$ cat config.mk
export PLATFORM = asap7
export DESIGN_NAME = m_ifetch
export DESIGN_NICKNAME = d
export VERILOG_FILES = /design/src/rtl/m_ifetch.sv
export SDC_FILE = /design/constraint.sdc
export NUM_CORES = 1
export LEC_CHECK = 0
export BUFFER_PORTS_ARGS = -buffer_cell BUFx4_ASAP7_75t_R
export CELL_PAD_IN_SITES_DETAIL_PLACEMENT = 1
export CELL_PAD_IN_SITES_GLOBAL_PLACEMENT = 1
export CORE_ASPECT_RATIO = 1.25
export CORE_MARGIN = 1
export CORE_UTILIZATION = 50
export CORNER = TC
export CTS_BUF_LIST = BUFx16f_ASAP7_75t_R
export CTS_CLUSTER_SIZE = 28
export DETAILED_ROUTE_END_ITERATION = 8
export PLACE_DENSITY = 0.86
export SLEW_MARGIN = 20
export SYNTH_ARGS = -nofsm -noshare
export SYNTH_HDL_FRONTEND = slang
export SYNTH_SLANG_ARGS = --single-unit
$ cat constraint.sdc
# times in ps, capacitances in fF
create_clock -name w_clk -period 710 [get_ports w_clk]
set_input_delay 0 -clock w_clk [delete_from_list [all_inputs] [get_ports w_clk]]
set_output_delay 0 -clock w_clk [all_outputs]
set_load 2 [all_outputs]
$ cat src/rtl/m_ifetch.sv
// Instruction fetch: streams words from imem into a small in-order buffer feeding decode.
// Latency: request in cycle t, head valid in cycle t+2 (no bypass).
// Backpressure: requests stop once buffered + in-flight entries would reach DEPTH.
module m_ifetch #(
    parameter logic [31:0] RESET_PC = 32'h0000_0000,
    parameter int          DEPTH    = 2
) (
    input  logic        w_clk,
    input  logic        w_rst,
    output logic        w_imem_req,
    output logic [11:0] w_imem_addr,
    input  logic [31:0] w_imem_data,
    output logic [31:0] w_ir,
    output logic [31:0] w_ir_pc,
    output logic        w_ir_valid,
    input  logic        w_ir_ready,
    input  logic        w_redirect,
    input  logic [31:0] w_redirect_pc
);

    localparam int CW = $clog2(DEPTH + 1);

    typedef enum logic {S_IDLE, S_RUN} state_t;

    typedef struct packed {
        logic [31:0] ins;
        logic [31:0] pc;
    } ent_t;

    state_t        r_state;
    state_t        w_state_nxt;
    logic [31:0]   r_pc;
    logic [31:0]   r_req_pc;
    logic          r_inflight;
    logic [CW-1:0] r_count;
    logic [CW-1:0] w_count_nxt;
    ent_t          r_buf     [DEPTH];
    ent_t          w_buf_nxt [DEPTH];
    logic          w_pop;
    logic          w_push;
    logic [CW:0]   w_occ;
    logic          unused_rpc_lsb;

    assign unused_rpc_lsb = ^w_redirect_pc[1:0];

    assign w_imem_addr = r_pc[13:2];
    assign w_ir        = r_buf[0].ins;
    assign w_ir_pc     = r_buf[0].pc;
    assign w_ir_valid  = (r_count != '0);

    assign w_pop  = w_ir_valid & w_ir_ready;
    // A redirect discards the response landing in the same cycle.
    assign w_push = r_inflight & ~w_redirect;
    assign w_occ  = {1'b0, r_count} + {{CW{1'b0}}, r_inflight} - {{CW{1'b0}}, w_pop};

    always_ff @(posedge w_clk) begin
        if (w_rst) begin
            r_state <= S_IDLE;
        end else begin
            r_state <= w_state_nxt;
        end
    end

    always_comb begin
        w_state_nxt = r_state;
        w_imem_req  = 1'b0;
        case (r_state)
            S_IDLE: w_state_nxt = S_RUN;
            S_RUN:  w_imem_req  = ~w_rst & ~w_redirect & (w_occ < (CW+1)'(DEPTH));
            default: w_state_nxt = S_IDLE;
        endcase
    end

    // Shift-down buffer: entry 0 is always the head, so outputs come straight from flops.
    always_comb begin
        w_buf_nxt   = r_buf;
        w_count_nxt = r_count;
        if (w_pop) begin
            for (int i = 0; i < DEPTH - 1; i++) begin
                w_buf_nxt[i] = r_buf[i+1];
            end
            w_count_nxt = r_count - CW'(1);
        end
        if (w_push) begin
            for (int i = 0; i < DEPTH; i++) begin
                if (CW'(i) == w_count_nxt) begin
                    w_buf_nxt[i] = {w_imem_data, r_req_pc};
                end
            end
            w_count_nxt = w_count_nxt + CW'(1);
        end
    end

    always_ff @(posedge w_clk) begin
        if (w_rst) begin
            r_pc       <= RESET_PC;
            r_req_pc   <= '0;
            r_inflight <= 1'b0;
            r_count    <= '0;
            for (int i = 0; i < DEPTH; i++) begin
                r_buf[i] <= '0;
            end
        end else if (w_redirect) begin
            r_pc       <= {w_redirect_pc[31:2], 2'b00};
            r_inflight <= 1'b0;
            r_count    <= '0;
        end else begin
            r_inflight <= w_imem_req;
            if (w_imem_req) begin
                r_pc     <= r_pc + 32'd4;
                r_req_pc <= r_pc;
            end
            r_count <= w_count_nxt;
            for (int i = 0; i < DEPTH; i++) begin
                r_buf[i] <= w_buf_nxt[i];
            end
        end
    end

endmodule

==> metrics.md, run 1 <==
| Metric | Value |
|---|---|
| Status | `finished, final reports clean` |
| Placed cell area | `143 sq um` |
| # IOs | `146` |
| Drt pass-1 iters | `7` |
| Fillers | `1882` |
| CTS buffer count | `17` |
| GPL Wtd Cong | `0.529` |
| PD cells | `4880 nW/um^2` |
| Final net count | `between 1000 and 1500` |
| Post-layout min period | `around 520 ps` |
| Clk root buf | `BUFx16f` |
| RSZ-0062 raised after global routing | `no` |
| Mapped Cells | `1050` |
| Syn Area/Cell | `0.129 sq um` |
| Die span in y | `20.4 um` |
| Async SR Flop Fraction | `0%` |
| ANT nets after route | `0` |
| WL final | `2940 um` |
| CP Max Fanout | `50` |
| Crit share post-route | `72.8%` |
| Most frequent cells in the layout | `DFFHQNx1 (190), OA211x2 (159), BUFx4 (143)` |
| Setup crit start kind | `register` |
| Area grow syn2layout | `17.7%` |
| Finished Core Util | `60.2%` |
| Vias in the first global route | `about 9400` |
| Number of port buffers | `roughly 140` |
| Dominant synthesized flop cell | `DFFHQNx1` |
| First-pass GRT wire length | `4750 um` |
| Core ar. | `266 sq um` |
| Critical Path RT | `710 ps` |
| Hold Path Depth | `4` |
| Starting Density | `between 50% and 60%` |
| Most common library cell in the layout ignoring fill and taps | `DFFHQNx1` |
| Remaining Overflow, GRT | `0` |
| Worst clock skew | `7.09 ps` |
| Final Hold Fails | `0` |
| Synth Cell Area | `136 sq um` |
| Tot GR Track Use | `10.5%` |
| Die width | `about 17 um` |
| WL/cell | `2.23 um` |
| FMAX | `around 1900 MHz` |
| Seq cells post-synth | `190` |
| DP Wirelength | `around 1800 um` |
| Warnings, synthesis | `1` |
| Layout cell share with drive strength beyond 1 | `42.1%` |
| Post-route setup slack | `193 ps` |
| Pin count of the biggest net entering global routing | `approximately 130` |
| Worst-Skew Late Latency | `62 ps` |
| Pre-CTS setup slack | `221 ps` |
| Die area | `342 sq um` |
| DR vias | `9731` |
| Synth Net Count | `1118` |
| Vias per cell | `7.39` |
| Register area share after synthesis | `between 40% and 50%` |
| Placed cell count | `between 1000 and 1500` |
| CTS tree | `built` |
| Max Slew Vio Count | `0` |
| VDD IR max | `2.70 mV` |
| Register clock-pin slew on the reported worst setup and hold paths | `15 ps` |
| Slew margin rel. | `23.0%` |
| Max-cap violations | `0` |
| # rows | `67` |
| Number of gates resized after CTS | `0` |
| N_diodes | `0` |
| Least-Margin Pin Slew | `246 ps` |
| Data arrival, critical path | `between 500 and 600 ps` |
| Final cell count without fillers | `~1300` |
| H-tree levels | `4` |
| Kind of critical path | `register to output pin` |
| Hold Crit Class | `input port to register` |
| Worst r2r path cells | `8` |
| Worst Setup End Kind | `output pin` |
| Netlist cell types | `36` |
| # setup viols final | `0` |
| Design Area, Final | `160 sq um` |
| Initial DRC count | `330` |
| TritonCTS Sinks | `190` |
| Maximum clock insertion buffer count | `2` |
| Setup TNS | `0 ps` |
| Leakage power | `about 0.15 uW` |
| Residual DRC | `0` |
-- cells by family (layout without fill, tap and decap cells) --
family / Yosys count / in the layout / synth area share (%)
compound gates: 320 / 320 / 29.2
simple gates: 245 / 245 / 16.4
buf+inv: 293 / 425 / 13.4
xor+xnor: 2 / 2 / 0.236
flops: 190 / 190 / 40.8
-- power breakdown --
group	internal, uW	leakage [uW]	switching, uW
clock	221	0.0127	145
sequential	331	0.0420	9.61
combinational	40.2	0.0983	34.1
total	592	0.153	189
-- per-layer routing --
metal | global-route usage [%] | routed length [um] | vias to the layer above
M7 | 0 | 0 | -
M4 | 2.53 | 214 | 75
M6 | 0 | 0 | 0
M2 | 24.1 | 1170 | 5360
M5 | 2.27 | 69 | 0
M1 | - | - | 3803
M3 | 22.1 | 1480 | 493
-- area by class of cell --
class                           instances  area, sq um  share of cell area, %
Timing Repair Buffer                  266         23.8                   14.9
Inverter                              127         5.60                   3.50
Sequential cell                       190         55.4                   34.6
Clock buffer                           22         7.06                   4.41
Tap cell                              134         3.91                   2.44
Multi-Input combinational cell        567         62.3                   39.0
Clock inverter                         10         1.78                   1.11
-- timing repair --
action                    in CTS  in global routing
setup buffers                  0                  0
hold buffers                 116                  0
hold endpoints to repair      93                  0
-- flip-flops by register name (all words and copies together) (netlist names) --
register	cells
w_ir	32
w_ir_pc	32
r_pc	30
r_req_pc	30
r_inflight	1
r_count	2
r_state	1
r_buf	62
-- final timing paths --
kind	from	endpoint	slack [ps]
worst max register to register	r_count[1]	r_pc[6]	233
worst min-delay path	w_redirect_pc[16]	r_pc[16]	5
worst min register to register	w_ir[25]	w_ir[25]	58
worst max-delay path	r_count[1]	w_imem_req	193
-- Yosys cell counts, types with 6 or more instances --
master / instances / area [sq um]
AND3x1: 6 / 0.525
AO21x1: 25 / 2.19
AO22x1: 10 / 1.31
AO32x1: 16 / 1.87
AOI211x1: 35 / 6.12
AOI21x1: 10 / 1.17
AOI22x1: 6 / 0.875
BUFx2: 149 / 10.9
BUFx3: 11 / 0.962
DFFHQNx1: 190 / 55.4
INVx1: 126 / 5.51
NAND2x1: 141 / 12.3
NOR2x1: 26 / 2.27
OA211x2: 159 / 18.5
OA21x2: 20 / 2.04
OAI22x1: 30 / 4.37
OR2x2: 7 / 0.612
OR3x1: 32 / 2.80
OR4x1: 12 / 1.22
-- through the flow --
stage,hold WS (ps),power (uW)
2_1_floorplan,6.02,395
3_3_place_gp,32.1,412
3_5_place_dp,32.7,413
4_1_cts,0.145,784
5_1_grt,1.24,796
6_report,4.65,781
-- worst max-delay path, stage by stage (launching register included) --
cell	delay, ps
DFFHQNx1	84
AO21x1	39
AO22x2	60
NAND2x2	75
INVx2	110
BUFx4	68
Note: power is estimated with default switching activity, not from simulation.
==> run 2, diff against run 1 <==
Settings changed: CORE_UTILIZATION 50 to 46, PLACE_DENSITY 0.86 to 0.8.
Clock period 710 ps to 500 ps, I/O delays scaled along.
==> run 2 against run 1 <==
Net effect:
- largest cell class unchanged
- die area up 7.7%
- hold slack got worse by 2.9 ps
- sequential power up 42%
- critical path depth up 1
- clock skew grew 2.0 ps
- sequential share of layout area is 0.10 points higher
- first-iteration DRC count decreased by 21%
- cell count increased by 0.91%
- total power rose by 37%
- worst setup slack lost 80 ps
- register-to-register slack lost 120 ps
- largest power group is now registers
- critical path type is now register to register
- clock power grew 31%
==> metrics.md, run 2 (synthesis gave the netlist of run 1 again) <==
| Metric | Value |
|---|---|
| CTS buffer count | `17` |
| N_diodes | `0` |
| Largest Register | `r_buf` |
| Register clock-pin slew on the reported worst setup and hold paths | `roughly 15 ps` |
| CTS tree | `built` |
| # IOs | `146` |
| Drt pass-1 iters | `3` |
| First-pass GRT wire length | `4760 um` |
| Die area | `369 sq um` |
| Vias in the first global route | `9263` |
| Remaining Overflow, GRT | `0` |
| Most frequent cells in the layout | `DFFHQNx1 (190), OA211x2 (159), BUFx4 (143)` |
| Crit share post-route | `77.4%` |
| WL/cell | `2.24 um` |
| # setup viols final | `0` |
| Maximum clock insertion buffer count | `2` |
| Kind of critical path | `register to register` |
| Starting Density | `46.9%` |
| Multi-input logic area | `around 62 sq um` |
| Leakage power | `0.153 uW` |
| Fillers | `between 1500 and 2000` |
| Vias per cell | `between 7 and 8` |
| Seq. cell area | `55.4 sq um` |
| VDD IR max | `3.68 mV` |
| Residual DRC | `0` |
| DP Wirelength | `1850 um` |
| Pin count of the biggest net entering global routing | `between 90 and 100` |
| Final net count | `1243` |
| Worst setup endpoint | `w_ir_pc[31]` |
| Max Slew Vio Count | `0` |
| R2r startpoint | `r_inflight` |
| Worst Setup SP | `r_inflight` |
| Tot GR Track Use | `9.75%` |
| GPL Wtd Cong | `0.529` |
| TritonCTS Sinks | `190` |
| Die width | `about 17 um` |
| Most common library cell in the layout ignoring fill and taps | `DFFHQNx1` |
| Finished Core Util | `55.0%` |
| # rows | `70` |
| Area grow syn2layout | `17.4%` |
| Worst r2r path cells | `6` |
| Worst-Skew Late Latency | `approximately 64 ps` |
| Critical Path RT | `550 ps` |
| Data arrival, critical path | `437 ps` |
| Final Hold Fails | `0` |
| Initial DRC count | `260` |
| Status | `finished, final reports clean` |
| RSZ-0062 raised after global routing | `no` |
| Core ar. | `between 200 and 300 sq um` |
| Hold Crit Class | `input port to register` |
| ANT nets after route | `0` |
| CP Max Fanout | `34` |
| Slew margin rel. | `approximately a quarter` |
| Number of port buffers | `143` |
| Setup slack, reg-to-reg | `113 ps` |
| WL final | `2980 um` |
| Post-CTS Setup Inserts | `0` |
| Die span in y | `21.2 um` |
| Max reg flops | `62` |
| H-tree levels | `4` |
| Hold Slack | `between 1.5 and 2 ps` |
| Setup crit start kind | `register` |
| Clk root buf | `BUFx16f` |
| Setup TNS | `0 ps` |
| HP Start | `w_redirect_pc[4]` |
| Max-cap violations | `0` |
| Layout cell share with drive strength beyond 1 | `42.0%` |
| Worst Setup End Kind | `register` |
| PD cells | `between 6000 and 7000 nW/um^2` |
| Critical R2R Capture | `w_ir_pc[31]` |
| Post-layout min period | `just under 400 ps` |
| Tot Pwr | `1070 uW` |
| Least-Margin Pin Slew | `236 ps` |
| Worst clock skew | `~9.1 ps` |
| DR vias | `9786` |
| FMAX | `2580 MHz` |
[run 2: cell count changes in the layout (fill, tap and decap cells not counted), sizes merged]
cell	change
CKINVDC	-3
INV	+4
BUF	+5
[run 2: routing by layer]
metal,track usage [%],wire (um),part of all wire (%),vias up
M1,-,-,-,3815
M2,23.0,1220,41,5438
M3,19.7,1480,50,460
M4,2.51,203,6.8,73
M5,2.21,68,2.3,0
M6,0,0,0,0
M7,0,0,0,-
[run 2: per-stage QoR]
stage          instance area (sq um)  setup WS (ps)  std cells
5_1_grt                          159           98.9       1328
6_report                         159            113       1328
3_5_place_dp                     143            101       1181
2_1_floorplan                    136            199       1050
3_3_place_gp                     143            105       1181
4_1_cts                          159           87.1       1323
[run 2: repair_timing]
action                                 CTS  global route
hold buffers                           110             3
endpoints found under the hold margin   95             3
gates resized for setup                  0             0
[run 2: worst max-delay path, cell delays in order (launching register included)]
cell      delay (ps)
DFFHQNx1          71
NOR2x1            33
NAND3x1           73
AO21x2            82
BUFx6f            57
NAND2x1           14
OA211x2           37
[run 2: how the worst min path moves through the flow]
| stage | endpoint | slack [ps] | cells after the start |
|---|---|---|---|
| final | r_pc[4] | 2 | 5 |
| after global routing | r_pc[4] | 0.4 | 5 |
| after CTS | r_state | 0.6 | 3 |
| after detailed placement | r_pc[27] | 33 | 3 |
| after global placement | r_pc[10] | 33 | 3 |
| after floorplan | r_pc[27] | 6 | 2 |
[run 2: cell type report]
type	instances	share of cell area, %
inverters	127	3.51
clock buffers	21	4.22
flip-flops and latches	190	34.7
multi-input cells	567	39.1
well taps	140	2.56
repair buffers	272	15.4
clock inverters	11	0.448
[run 2: power by group]
group / total, uW / switching [uW] / internal [uW]
sequential: 484 / 13.5 / 470
clock: 478 / 185 / 293
combinational: 106 / 48.5 / 57.2
==> run 3, diff against run 2 <==
Settings changed: CORE_UTILIZATION 46 to 42, PLACE_DENSITY 0.8 to 0.77.
Clock period 500 ps to 318 ps, I/O delays scaled along.
==> run 3 against run 2 <==
Net effect:
- hold slack improved by 1.4 ps
- register-to-register slack worse by 97 ps
- total power increased by 54%
- sequential cell count stayed put
- via count down 0.92%
- routed wire length down 1.3%
- critical path depth stayed put
- combinational power is 67% higher
- sequential share of layout area down 0.59 points
- cell count is 2.7% higher
- non-clock buffer count is 28 higher
- critical path type unchanged
==> metrics.md, run 3 (synthesis gave the netlist of run 1 again) <==
| Metric | Value |
|---|---|
| Pin count of the biggest net entering global routing | `148` |
| Kind of critical path | `register to register` |
| Power Internal | `1240 uW` |
| RSZ-0062 raised after global routing | `no` |
| Largest Register | `r_buf` |
| CP Max Fanout | `7` |
| Die width | `18.1 um` |
| Maximum clock insertion buffer count | `2` |
| Vias in the first global route | `9270` |
| Post-layout min period | `around 300 ps` |
| Status | `finished, final reports clean` |
| VDD IR max | `7.40 mV` |
| PD cells | `10100 nW/um^2` |
| Sw frac | `24.5%` |
| Area grow syn2layout | `19.4%` |
| Most frequent cells in the layout | `DFFHQNx1 (190), OA211x2 (159), BUFx4 (143)` |
| CTS buffer count | `17` |
| Max reg flops | `62` |
| Combinational power share | `between 10% and 20%` |
| Leakage power | `0.159 uW` |
| Register clock-pin slew on the reported worst setup and hold paths | `15 ps` |
| Clock network fraction of design power | `43.2%` |
| TritonCTS Sinks | `190` |
| Die area | `400 sq um` |
| Crit share post-route | `95.1%` |
| Worst Setup End Kind | `register` |
| # IOs | `about 150` |
| Worst r2r path cells | `6` |
| GPL Wtd Cong | `0.516` |
| Hold Crit Class | `input port to register` |
| WL final | `2940 um` |
| Tot GR Track Use | `8.89%` |
| Design Area, Final | `162 sq um` |
| H-tree levels | `4` |
| Hold EP | `r_pc[15]` |
| DP Wirelength | `about 1900 um` |
| Setup crit start kind | `register` |
| Vias per cell | `7.11` |
| Setup TNS | `0 ps` |
| N_diodes | `0` |
| First-pass GRT wire length | `~4600 um` |
| Most common library cell in the layout ignoring fill and taps | `DFFHQNx1` |
| R2r startpoint | `r_pc[4]` |
| HP Start | `w_redirect_pc[15]` |
| Placed cell area | `roughly 150 sq um` |
| Data arrival, critical path | `around 350 ps` |
| Max Slew Vio Count | `0` |
| Clk root buf | `BUFx16f` |
| Worst clock skew | `around 9.0 ps` |
| Starting Density | `42.4%` |
| FMAX | `3310 MHz` |
| Max-cap violations | `0` |
| Worst-Skew Late Latency | `64 ps` |
| Final Hold Fails | `0` |
| Switch Pwr | `401 uW` |
| Residual DRC | `0` |
| DR vias | `9696` |
| # setup viols final | `0` |
| Layout cell share with drive strength beyond 1 | `between 40% and 50%` |
| Initial DRC count | `241` |
| Critical Path RT | `between 300 and 400 ps` |
| Seq pwr share | `46.0%` |
| ANT nets after route | `0` |
| Setup slack, reg-to-reg | `16 ps` |
| # rows | `74` |
| Die span in y | `22.1 um` |
| Critical R2R Capture | `r_pc[14]` |
| Drt pass-1 iters | `4` |
| CTS tree | `built` |
| Number of port buffers | `around 140` |
| Remaining Overflow, GRT | `0` |
| Slew margin rel. | `around 29%` |
| Least-Margin Pin Slew | `228 ps` |
| Hold Slack | `between 3 and 4 ps` |
| WL/cell | `2.15 um` |
| Core ar. | `between 300 and 400 sq um` |
| Final net count | `1271` |
| Hold Path Depth | `4` |
-- run 3: cell types whose count changed in the layout (fill, tap and decap cells not counted), sizes merged --
| cell | previous run | this run |
|---|---|---|
| CKINVDC | 0 | 1 |
| BUF | 293 | 318 |
| INV | 138 | 140 |
-- run 3: repair_timing --
item                                   in CTS  in global routing
setup buffers                               1                  1
gates cloned                                0                  0
pin swaps                                   0                  0
endpoints found under the hold margin      95                  0
setup endpoints to repair                   1                  1
hold buffers                              109                  0
resized for setup                           0                  0
-- run 3: worst max-delay path, stage by stage (launching register included) --
cell	delay, ps
DFFHQNx1	59
OR5x1	65
OR3x1	55
BUFx3	33
OR3x1	31
AOI211x1	15
OA21x2	26
-- run 3: power by group through the flow --
stage / sequential [uW] / clock, uW / combinational (uW)
2_1_floorplan: 774 / 0 / 106
3_3_place_gp: 775 / 0 / 154
3_5_place_dp: 775 / 0 / 154
4_1_cts: 756 / 715 / 178
5_1_grt: 756 / 736 / 186
6_report: 756 / 709 / 177
-- run 3: worst max-delay path by stage --
stage               start       end  slack (ps)  cells past startpoint
2_1_floorplan     r_pc[3]  r_pc[27]          17                      7
3_3_place_gp      r_pc[4]  r_pc[14]          18                      6
3_5_place_dp      r_pc[4]  r_pc[14]          16                      6
4_1_cts        r_count[0]  r_pc[10]          10                      8
5_1_grt        r_count[0]  r_pc[10]           6                      8
6_report          r_pc[4]  r_pc[14]          16                      6
-- run 3: metal layers --
metal	vias up	track usage, %	wire length [um]
M1	3871	-	-
M2	5318	20.5	1210
M3	440	18.1	1430
M4	65	2.57	229
M5	2	2.03	67
M6	0	0	0
M7	-	0	0
-- run 3: area by class of cell --
class | instances | area (sq um)
Fill cell | 2099 | 158
Clock inverter | 14 | 1.36
Multi-Input combinational cell | 567 | 62.3
Timing Repair Buffer | 300 | 27.4
Tap cell | 148 | 4.32
Inverter | 127 | 5.60
Clock buffer | 18 | 5.77
Sequential cell | 190 | 55.4
-- run 3: through the flow --
| step | util (%) | power, uW | cells | setup WS [ps] |
|---|---|---|---|---|
| after floorplan | - | 881 | 1050 | 17.2 |
| after global placement | 45.9 | 929 | 1221 | 18.5 |
| after detailed placement | 45.9 | 930 | 1221 | 15.8 |
| after CTS | 50.6 | 1650 | 1363 | 10.3 |
| after global routing | 50.6 | 1680 | 1364 | 6.39 |
| final | 50.6 | 1640 | 1364 | 15.5 |
